<file path="src/rtl/cash_ctrl.sv">
// cash_ctrl: direct-mapped write-through no-write-allocate cache controller
// driving tag/valid state, CPU stall, line fills from memory and word updates to the data array.
module cash_ctrl #(
    parameter int length = 128,
    parameter int width  = 32
) (
    input  logic                 clk,
    input  logic                 rst_n,
    input  logic                 cpu_rd,
    input  logic                 cpu_wr,
    input  logic [width-1:0]     cpu_addr,
    input  logic [width-1:0]     cpu_wdata,
    output logic                 stall,
    output logic                 we,
    output logic                 read_miss,
    output logic [4*width-1:0]   data_in,
    output logic                 mem_rd,
    output logic                 mem_wr,
    output logic [width-1:0]     mem_addr,
    output logic [width-1:0]     mem_wdata,
    input  logic [4*width-1:0]   mem_rdata,
    input  logic                 mem_ready
);
    localparam int lines = length / 4;
    localparam int ob    = $clog2(length);
    localparam int iw    = ob - 2;
    localparam int tw    = width - ob;

    typedef enum logic [1:0] {IDLE, FETCH, FILL, WRITE} state_t;

    state_t             state, state_nx;
    logic [lines-1:0]   valid;
    logic [tw-1:0]      tag_arr [lines];
    logic [width-1:0]   req_addr, req_data;
    logic [4*width-1:0] line_buf;
    logic [iw-1:0]      idx;
    logic [tw-1:0]      tag;
    logic               hit;

    // Lookup uses the live CPU address while idle, the latched request otherwise
    always_comb begin
        idx = (state == IDLE) ? cpu_addr[ob-1:2] : req_addr[ob-1:2];
        tag = (state == IDLE) ? cpu_addr[width-1:ob] : req_addr[width-1:ob];
        hit = valid[idx] && tag_arr[idx] == tag;
    end

    always_ff @(posedge clk) begin
        if (!rst_n) begin
            state    <= IDLE;
            valid    <= '0;
            req_addr <= '0;
            req_data <= '0;
            line_buf <= '0;
        end else begin
            state <= state_nx;
            if (state == IDLE && cpu_wr) begin
                req_addr <= cpu_addr;
                req_data <= cpu_wdata;
            end else if (state == IDLE && cpu_rd && !hit) begin
                req_addr <= cpu_addr;
            end
            if (state == FETCH && mem_ready) begin
                line_buf   <= mem_rdata;
                valid[idx] <= 1'b1;
            end
        end
    end

    always_ff @(posedge clk) begin
        if (rst_n && state == FETCH && mem_ready) tag_arr[idx] <= tag;
    end

    always_comb begin
        state_nx  = state;
        stall     = 1'b0;
        we        = 1'b0;
        read_miss = 1'b0;
        data_in   = '0;
        mem_rd    = 1'b0;
        mem_wr    = 1'b0;
        mem_addr  = '0;
        mem_wdata = '0;
        case (state)
            IDLE: begin
                stall    = cpu_wr || (cpu_rd && !hit);
                state_nx = cpu_wr ? WRITE : (cpu_rd && !hit) ? FETCH : IDLE;
            end
            FETCH: begin
                stall    = 1'b1;
                mem_rd   = 1'b1;
                mem_addr = {req_addr[width-1:2], 2'b00};
                state_nx = mem_ready ? FILL : FETCH;
            end
            FILL: begin
                stall     = 1'b1;
                we        = 1'b1;
                read_miss = 1'b1;
                data_in   = line_buf;
                state_nx  = IDLE;
            end
            WRITE: begin
                mem_wr    = 1'b1;
                mem_addr  = req_addr;
                mem_wdata = req_data;
                stall     = !mem_ready;
                we        = mem_ready && hit;
                data_in   = (mem_ready && hit) ? {{(3*width){1'b0}}, req_data} : '0;
                state_nx  = mem_ready ? IDLE : WRITE;
            end
            default: state_nx = IDLE;
        endcase
        // Hold every output quiet while reset is asserted
        if (!rst_n) begin
            stall     = 1'b0;
            we        = 1'b0;
            read_miss = 1'b0;
            data_in   = '0;
            mem_rd    = 1'b0;
            mem_wr    = 1'b0;
            mem_addr  = '0;
            mem_wdata = '0;
        end
    end
endmodule

</file>
<file path="config.mk">
export PLATFORM = asap7
export DESIGN_NAME = cash_ctrl
export DESIGN_NICKNAME = d
export VERILOG_FILES = /design/src/rtl/cash_ctrl.sv
export SDC_FILE = /design/constraint.sdc
export NUM_CORES = 1
export LEC_CHECK = 0
export ABC_AREA = 1
export BUFFER_PORTS_ARGS = -buffer_cell BUFx2_ASAP7_75t_R
export CORE_MARGIN = 1.5
export CORE_UTILIZATION = 40
export CORNER = BC
export DETAILED_ROUTE_END_ITERATION = 7
export HOLD_SLACK_MARGIN = 2.0
export PLACE_DENSITY = 0.61
export SYNTH_ARGS = -nofsm -noshare
export SYNTH_HDL_FRONTEND = slang
export SYNTH_SLANG_ARGS = --single-unit
</file>
<file path="constraint.sdc">
# times in ps, capacitances in fF
create_clock -name clk -period 510 [get_ports clk]
set_input_delay 25.5 -clock clk [delete_from_list [all_inputs] [get_ports clk]]
set_output_delay 25.5 -clock clk [all_outputs]
set_load 2 [all_outputs]
</file>
==> results of run 1 <==
==> state kept, by name (all words and copies together), names as in the netlist <==
name / flops
valid: 32
tag_arr: 800
req_data: 32
state: 2
line_buf: 128
req_addr: 32
==> synth_stat cells, drive strengths merged <==
| cell | count |
|---|---|
| AND2 | 30 |
| AND3 | 97 |
| AO21 | 1010 |
| AOI21 | 839 |
| BUF | 694 |
| DFFHQN | 1026 |
| INV | 988 |
| NAND2 | 426 |
| NAND3 | 75 |
| NOR2 | 1292 |
| NOR3 | 9 |
| OA21 | 87 |
| OA211 | 105 |
| OAI21 | 998 |
| OAI22 | 32 |
| OR2 | 1 |
| OR3 | 1 |
| OR4 | 4 |
| XOR2 | 1 |
==> cells by family (layout without fill, tap and decap cells) <==
kind of cell | after synthesis | after routing | share of synthesized area, %
AO/OA/AOI/OAI | 3071 | 3071 | 36.5
XOR/XNOR | 1 | 1 | 0.0178
AND/OR/NAND/NOR | 1935 | 1935 | 19.6
buffers and inverters | 1682 | 2971 | 10.8
flip-flops | 1026 | 1026 | 33.2
==> final cells by class <==
class | instances | area, um^2
clock buffers | 83 | 30.6
clock inverters | 16 | 2.46
fillers | 10412 | 1180
inverters | 988 | 43.6
multi-input cells | 5007 | 508
flip-flops and latches | 1026 | 299
well taps | 438 | 12.8
repair buffers | 1882 | 161
repair inverters | 2 | 0.160
==> path summary, 6_finish.rpt <==
path,startpoint,to,slack (ps),cells after the start
max,state[1],data_in[3],-38,21
min,cpu_rd,state[0],17,7
max reg2reg,state[0],req_addr[15],-3,25
min reg2reg,valid[2],valid[2],47,2
==> power breakdown <==
part / switching [uW] / total (uW) / internal [uW]
Combinational: 3230 / 5520 / 2290
Clock: 1200 / 3030 / 1830
Sequential: 534 / 4630 / 4090
==> layer usage <==
metal / GRT usage (%) / vias up / routed length, um
M5: 1.49 / 8 / 502
M2: 29.1 / 40919 / 10000
M4: 3.89 / 385 / 3380
M6: 0 / 0 / 0
M1: - / 27391 / -
M3: 25.1 / 5101 / 13000
M7: 0 / - / 0
==> what timing repair did <==
action,in CTS,in global routing
hold buffers,1016,0
gates resized for setup,137,73
hold endpoints to repair,299,0
setup endpoints to repair,34,34
setup buffers,62,51
pin swaps,20,46
cloned,10,8
==> metrics by stage <==
| stage | setup TNS [ps] | cells |
|---|---|---|
| after global routing | -1665 | 9442 |
| after global placement | 0 | 8197 |
| after detailed placement | 0 | 8197 |
| final | -1187 | 9442 |
| after floorplan | 0 | 7715 |
| after CTS | -926 | 9383 |
==> critical path: stages, from the launching register on <==
cell,delay [ps]
DFFHQNx2,52
BUFx6f,21
AOI21x1,16
BUFx6f,19
INVx6,9
NAND2x2,25
BUFx3,23
BUFx16f,18
NOR2x1,16
OAI21x1,13
AOI21x1,10
NOR2x1,13
NAND2x1,12
OAI21x1,12
NAND2x1,16
NAND2x1,15
NOR2x1,12
NAND3x1,15
OR3x2,29
BUFx4f,25
OAI22x1,12
BUFx3,18
==> layout by cell type (no fill, tap or decap), types with 4 or more instances in the layout <==
cell,n
AND2x2,30
BUFx12,10
NOR2x2,39
INVx1,981
BUFx3,299
OAI21x1,998
BUFx4f,27
AND3x1,96
NAND3x1,72
BUFx2,1385
AOI21x1,839
DFFHQNx1,1025
OR4x1,4
NOR3x1,8
OA211x2,105
AO21x1,1010
OAI22x1,32
BUFx10,6
NOR2x1,1253
NAND2x1,409
OA21x2,87
BUFx24,60
BUFx6f,130
BUFx16f,9
INVx3,15
BUFx12f,34
NAND2x2,17
==> flow_metrics.tcl, run 1 <==
set metrics [dict create \
    grt_pass1_vias 64560 \
    fin_crit_sh_pct 107 \
    place_hpwl_um 17100 \
    ios 394 \
    initial_core_util_pct 40.2 \
    setup_violations 38 \
    relSlewSlack_pct 1.33 \
    avgSynthCellArea_um2 0.117 \
    fp.coreArea_mm2 0.00224 \
    synth_area_um2 901 \
    ant_nets 0 \
    grt_overflow 0 \
    cellPowerDensity_mw_per_mm2 12500 \
    clockBufferDepth 3 \
    rows 175 \
    yosys.area.top_type "DFFHQNx1" \
    syn2layout_area_growth_pct 17.4 \
    endpoint_kind "output pin" \
    hp-class "primary input to flop" \
    critPathLaunchType "flop" \
    hold_viol 0 \
    grtUsageTotal_pct 12.3 \
    synth_area_leaders "DFFHQNx1 33%, OAI21x1 13%, NOR2x1 13%, AOI21x1 11%, AO21x1 9.8%" \
    synth.distinct_cells 30 \
    vias_per_cell 7.82 \
    fin_ws_ps -37.6 \
    first_pass_iters 4 \
    cp.arrival_ps 522 \
    wl_per_cell_um 2.86 \
    ys_seq_area_share_pct 33.2 \
    htreeDepth 2 \
    cts_made_buffers 55 \
    path_class "flop to output pin" \
    fin_util_pct 47.2 \
    vdd_drop_max_mv 5.15 \
    fin_nets 9159 \
    grt_pass1_wl_um 39300 \
    drc 0 \
    maxCapViolCount 0 \
    drt_iter0_markers 1289 \
    portBuffers 393 \
    status "complete, but fails checks" \
    path_max_fanout 22 \
    clockRootBuffer "BUFx16f" \
    worstPathRequired_ps 485 \
    slew_violations 0 \
    cts_tree "done" \
    insertion_delay_ps 84 \
    tightest_slew_ps 316 \
    period_minus_slack_ps 548 \
    max_freq_mhz 1830 \
    drive_gt1_share_pct 25.3 \
    skew_ps 14.1 \
    synth_top_area_share_pct 33.2 \
    routed-via-count 73804 \
    die_area_mm2 0.00255 \
    die_w_um 50.5 \
    placed_cell_area_um2 928 \
    clkSinkCount 1026 \
    wirelength_um 27000 \
    clk_pin_slew_ps 14 \
    yosys_warnings 1 \
    syn_nets 7912 \
    violations "negative setup slack" \
    leakage_uw 0.655 \
    die_h_um 50.5 \
    antenna_cells 0 \
    hold_ws_ps 16.9 \
    total_power_uw 13200 \
    ys_ff_latch 1026 \
    syn-instance-count 7715 \
    pre_cts_ws_ps 18.0 \
    gp_congestion 0.601 \
    design_area_mm2 0.00106 \
    rsz0062_at_grt "true" \
    grt_max_degree 148 \
]
(Power assumes the default switching activity.)
==> run 2: changes to the inputs <==
--- a/config.mk
+++ b/config.mk
@@ -8,11 +8,11 @@
 export ABC_AREA = 1
 export BUFFER_PORTS_ARGS = -buffer_cell BUFx2_ASAP7_75t_R
 export CORE_MARGIN = 1.5
-export CORE_UTILIZATION = 40
+export CORE_UTILIZATION = 60
 export CORNER = BC
 export DETAILED_ROUTE_END_ITERATION = 7
 export HOLD_SLACK_MARGIN = 2.0
-export PLACE_DENSITY = 0.61
+export PLACE_DENSITY = 0.84
 export SYNTH_ARGS = -nofsm -noshare
 export SYNTH_HDL_FRONTEND = slang
 export SYNTH_SLANG_ARGS = --single-unit
==> run 2 against run 1 <==
Net effect:
- the run ends with max-slew violations, negative setup slack unresolved
- final cell count is 0.60% lower
- routed wire length increased by 20%
- sequential power about the same
==> flow_metrics.tcl, run 2 (synthesized netlist as in run 1, its figures left out) <==
set metrics [dict create \
    drive_gt1_share_pct 25.8 \
    multi_input_area_um2 509 \
    slew_violations 116 \
    grt_max_degree 150 \
    vias_per_cell 8.73 \
    tightest_slew_ps 428 \
    clockRootBuffer "BUFx8" \
    insertion_delay_ps 101 \
    max_stage_delay_ps 55 \
    total_power_uw 12900 \
    grt_pass1_wl_um 43800 \
    p_comb_share_pct 44.5 \
    cp_top_family "buffers and inverters" \
    antenna_cells 0 \
    htreeDepth 2 \
    wirelength_um 32500 \
    initial_core_util_pct 60.3 \
    wl_m3_um 15600 \
    die_area_mm2 0.00174 \
    num-fill-cells 5670 \
    clk_pin_slew_ps 20 \
    clockBufferDepth 3 \
    path_max_fanout 37 \
    rsz0062_at_grt "true" \
    fin_util_pct 70.5 \
    hold_viol 0 \
    clkSinkCount 1026 \
    largest_register_ffs 800 \
    crit_buf_inv 8 \
    path_cells "BUFx6f -> AOI21x1 -> AOI21x1 -> BUFx6f -> BUFx6f -> BUFx24 -> AOI21x1 -> INVx1 -> AOI21x1 -> NOR2x1 -> NAND2x1 -> OAI21x1 -> NAND2x2 -> NAND2x1 -> NOR2x1 -> NAND3x1 -> OR3x2 -> BUFx6f -> BUFx12f -> OAI21x1 -> BUFx3" \
    swShare_pct 40.2 \
    relSlewSlack_pct -33.7 \
    p_clk_share_pct 19.4 \
    setup_violations 37 \
    first_pass_iters 5 \
    vdd_drop_max_mv 4.98 \
    critPathLaunchType "flop" \
    cts_made_buffers 53 \
    leakage_uw 0.656 \
    routed-via-count 81895 \
    cts_tree "done" \
    grtUsageTotal_pct 20.2 \
    ant_nets 0 \
    m4WireLength_um 5720 \
    drt_iter0_markers 2071 \
    fin_nets 9180 \
    grt_overflow 0 \
    critPathSlowestCell "DFFHQNx2" \
    portBuffers 393 \
    max_freq_mhz 1720 \
    p_seq_share_pct 36.1 \
    fp.coreArea_mm2 0.00149 \
    worstPathRequired_ps 485 \
    final_common_cell "BUFx2" \
    skew_ps 21.3 \
    endpoint_kind "output pin" \
    die_w_um 41.7 \
    ios 394 \
    seqCellArea_um2 299 \
    violations "max-slew violations, negative setup slack" \
    grt_pass1_vias 71109 \
    wl_per_cell_um 3.46 \
    pre_cts_ws_ps 26.1 \
    mostFrequentLayoutCells "1427 x BUFx2, 1248 x NOR2x1, 1023 x DFFHQNx1, 1006 x AO21x1, 998 x OAI21x1" \
    cellPowerDensity_mw_per_mm2 12200 \
    switchingPower_uw 5190 \
    fin_ws_ps -70.1 \
    fin_crit_sh_pct 114 \
    hp-class "primary input to flop" \
    rows 143 \
    design_area_mm2 0.00105 \
    die_h_um 41.7 \
    maxCapViolCount 0 \
    status "complete, but fails checks" \
    cp.arrival_ps 555 \
    syn2layout_area_growth_pct 17.0 \
    drc 0 \
    p_int_uw 7720 \
    top_regs "tag_arr x800, line_buf x128" \
    wl_m2_um 7890 \
    path_class "flop to output pin" \
    period_minus_slack_ps 580 \
    gp_congestion 0.630 \
    placed_cell_area_um2 921 \
    place_hpwl_um 15700 \
    top_register "tag_arr" \
]
## run 2: changes by cell type in the layout (fill, tap and decap cells not counted), moves of 10 or more
cell	before	now
BUFx12f	34	44
BUFx16f	9	57
BUFx24	60	9
BUFx4f	27	49
BUFx3	299	254
BUFx6f	130	114
BUFx2	1385	1427
## run 2: cell type report
type,instances,share of cell area [%]
Clock buffer,86,2.16
Clock inverter,13,0.214
Inverter,988,4.12
Multi-Input combinational cell,5007,48.3
Sequential cell,1026,28.4
Tap cell,358,0.990
Timing Repair Buffer,1906,15.8
Timing Repair inverter,1,0.00830
## run 2: metal layers
| layer | GRT usage, % | share of wire, % | up-vias |
|---|---|---|---|
| M1 | - | - | 27432 |
| M2 | 39.4 | 24 | 41618 |
| M3 | 41.5 | 48 | 10300 |
| M4 | 6.72 | 18 | 2428 |
| M5 | 10.9 | 9.7 | 85 |
| M6 | 0.0700 | 0.18 | 32 |
| M7 | 0.502 | 0.29 | - |
## run 2: power groups by stage
| stage | registers, uW | clock network [uW] | logic (uW) |
|---|---|---|---|
| after floorplan | 4680 | 0 | 4370 |
| after global routing | 4680 | 2540 | 5870 |
| after CTS | 4630 | 2440 | 5310 |
| after detailed placement | 4730 | 0 | 4940 |
| after global placement | 4720 | 0 | 4870 |
| final | 4660 | 2500 | 5750 |
## run 2: tightest hold or removal path, cell delays in order
cell and delay, ps:
BUFx2 10, BUFx2 12, BUFx2 12, BUFx2 12, BUFx2 12, OA211x2 21
BUFx2 13
## run 2: final timing paths
path                  start         endpoint  slack, ps  cells past startpoint
max                state[1]               we        -70                     21
min          mem_rdata[112]    line_buf[112]          6                      7
max reg2reg        state[0]  tag_arr[13][10]         -3                     13
min reg2reg       valid[27]        valid[27]         47                      2
## run 2: metrics by stage
step / TNS [ps] / hold slack [ps] / cells
global route: -1700 / 3.69 / 9385
CTS: -343 / 2.07 / 9290
floorplan: 0 / 25.9 / 7715
detailed placement: 0 / 39.5 / 8065
global placement: 0 / 39.1 / 8065
finish: -1776 / 6.41 / 9385
## run 2: timing repair
item | CTS | global route
gates resized for setup | 180 | 133
cloned | 13 | 19
endpoints found under the setup margin | 34 | 34
setup buffers | 76 | 78
pin swaps | 47 | 71
hold endpoints to repair | 305 | 1
hold buffers | 1039 | 1
==> run 3: changes to the inputs <==
--- a/config.mk
+++ b/config.mk
@@ -5,7 +5,6 @@
 export SDC_FILE = /design/constraint.sdc
 export NUM_CORES = 1
 export LEC_CHECK = 0
-export ABC_AREA = 1
 export BUFFER_PORTS_ARGS = -buffer_cell BUFx2_ASAP7_75t_R
 export CORE_MARGIN = 1.5
 export CORE_UTILIZATION = 60
==> run 3 against run 2 <==
Net effect:
- the run still ends with max-slew violations, negative setup slack unresolved
- setup slack better by 38 ps
- final area is 25% lower
- non-clock buffer count is 471 lower
- clock power is 8.4% lower
- clock skew is 7.5 ps lower
- maximum frequency is 7.0% higher
- routed wire length is 29% lower
- clock-buffer cell count is 7 lower
- largest power group is now sequential cells
==> flow_metrics.tcl, run 3 <==
set metrics [dict create \
    status "complete, but fails checks" \
    violations "max-slew violations, negative setup slack" \
    reg2reg_to "req_addr[7]" \
    wl_per_cell_um 3.56 \
    ant_nets 0 \
    setup_violations 34 \
    crit_path_start "req_addr[3]" \
    holdPathStages 6 \
    slew_violations 84 \
    period_minus_slack_ps 542 \
    m4WireLength_um 4400 \
    r2r.worst_path.cells 18 \
    hold_viol 0 \
    final_common_cell "AO21x1" \
    die_w_um 36.6 \
    fp.coreArea_mm2 0.00112 \
    synthFlopType "DFFHQNx1" \
    routed-via-count 58895 \
    top_regs "tag_arr x800, line_buf x128" \
    wl_m2_um 6090 \
    die_h_um 36.6 \
    fin_ws_ps -32.2 \
    hold_ws_ps 7.38 \
    synth_most_common_cell "AO21x1" \
    drc 0 \
    yosys.area.top_type "DFFHQNx1" \
    worstPathRequired_ps 485 \
    ys_seq_area_share_pct 44.1 \
    grt_overflow 0 \
    rr_startpoint "state[1]" \
    synth_common_cells "1461 x AO21x1, 1026 x DFFHQNx1, 936 x NOR2x1" \
    leakage_uw 0.526 \
    grt_pass1_wl_um 31100 \
    place_hpwl_um 10500 \
    insertion_delay_ps 89 \
    crit_end "data_in[1]" \
    synth_area_leaders "DFFHQNx1 44%, AO21x1 19%, NOR2x1 12%, BUFx2 5.0%, OA211x2 3.3%" \
    pre_cts_ws_ps 20.9 \
    avgSynthCellArea_um2 0.131 \
    ios 394 \
    grt_pass1_vias 51109 \
    initial_core_util_pct 60.3 \
    wirelength_um 23200 \
    relSlewSlack_pct -19.0 \
    largest_register_ffs 800 \
    mostFrequentLayoutCells "1458 x AO21x1, 1173 x BUFx2, 1023 x DFFHQNx1, 936 x NOR2x1, 232 x OR2x2" \
    cp.arrival_ps 517 \
    first_pass_iters 6 \
    gp_congestion 0.619 \
    critPathLaunchType "flop" \
    max_freq_mhz 1840 \
    ys_ff_latch 1026 \
    vias_per_cell 9.06 \
    htreeDepth 2 \
    rsz0062_at_grt "true" \
    synth.distinct_cells 35 \
    grtUsageTotal_pct 18.6 \
    top_register "tag_arr" \
    clkSinkCount 1026 \
    grt_max_degree 190 \
    ff2ff_setup_slack_ps 0.3 \
    path_class "flop to output pin" \
    clk_pin_slew_ps 18 \
    vdd_drop_max_mv 6.03 \
    cts_made_buffers 51 \
    path_max_fanout 38 \
    cts_tree "done" \
    fin_nets 6349 \
    synth_top_area_share_pct 44.1 \
    wl_m3_um 11000 \
    clockRootBuffer "BUFx8" \
    die_area_mm2 0.00134 \
    syn2layout_area_growth_pct 16.7 \
    yosys_warnings 1 \
    synth_area_um2 678 \
    maxCapViolCount 0 \
    fin_crit_sh_pct 106 \
    tightest_slew_ps 381 \
    cellPowerDensity_mw_per_mm2 11900 \
    drt_iter0_markers 1938 \
    skew_ps 13.8 \
    clockBufferDepth 3 \
    rows 124 \
    total_power_uw 9410 \
    endpoint_kind "output pin" \
    syn-instance-count 5183 \
    hp-class "primary input to flop" \
    antenna_cells 0 \
    async_flop_share_pct 0 \
    tns_ps -962 \
    syn_nets 5380 \
    drive_gt1_share_pct 34.2 \
    portBuffers 393 \
]
## run 3: logic make-up (layout without fill, tap and decap cells)
logic type / after synthesis / in the layout / synth area share [%]
simple gates: 1670 / 1680 / 22.1
flops: 1026 / 1026 / 44.1
compound gates: 1864 / 1864 / 26.9
xor+xnor: 22 / 22 / 0.520
buf+inv: 601 / 1601 / 6.38
## run 3: how the worst min path moves through the flow
stage | from | slack [ps] | to
after CTS | cpu_addr[22] | 2 | req_addr[22]
after global placement | valid[19] | 45 | valid[19]
final | cpu_wdata[5] | 7 | req_data[5]
after detailed placement | valid[3] | 45 | valid[3]
after floorplan | mem_rdata[0] | 37 | line_buf[0]
after global routing | cpu_wdata[5] | 4 | req_data[5]
## run 3: layout make-up
cell class	instances	area, um^2
multi-input cells	3566	338
fillers	4236	333
flip-flops and latches	1026	299
repair buffers	1435	120
clock buffers	79	20.4
well taps	311	9.07
inverters	72	3.18
clock inverters	15	2.14
## run 3: metrics by stage
step	cell area, um^2	cells	util, %
after floorplan	678	5183	-
after global placement	693	5501	61.6
after detailed placement	693	5502	61.7
after CTS	785	6460	69.8
after global routing	792	6504	70.4
final	792	6504	70.4
## run 3: what timing repair did
item	in CTS	in global routing
endpoints found under the setup margin	34	37
cloned	24	13
pin swaps	48	46
hold buffers	805	2
gates resized for setup	112	73
endpoints found under the hold margin	199	2
setup buffers	36	31
## run 3: report_power, final
group          switching [uW]  total, uW  internal, uW
Sequential                369       4230          3860
Combinational            1380       2890          1520
Clock                    1140       2290          1140
## run 3: metal layers
layer	GRT usage [%]	vias up	part of all wire (%)
M1	-	19720	-
M2	37.9	30368	26
M3	37.3	7367	47
M4	7.86	1392	19
M5	7.64	48	7.0
M6	0.317	0	0.23
M7	0.0946	-	0
## run 3: critical path, cell delays in order, from the launching register on
cell and delay, ps:
DFFHQNx2 54, INVx2 21, OR3x4 43, BUFx6f 16
BUFx12f 13, AO21x1 30, AND4x1 18, OAI22x1 13
OR4x1 17, XOR2x2 20, OR4x2 39, NOR3x2 17
NAND3x2 21, BUFx6f 24, OAI22x1 13, BUFx3 19
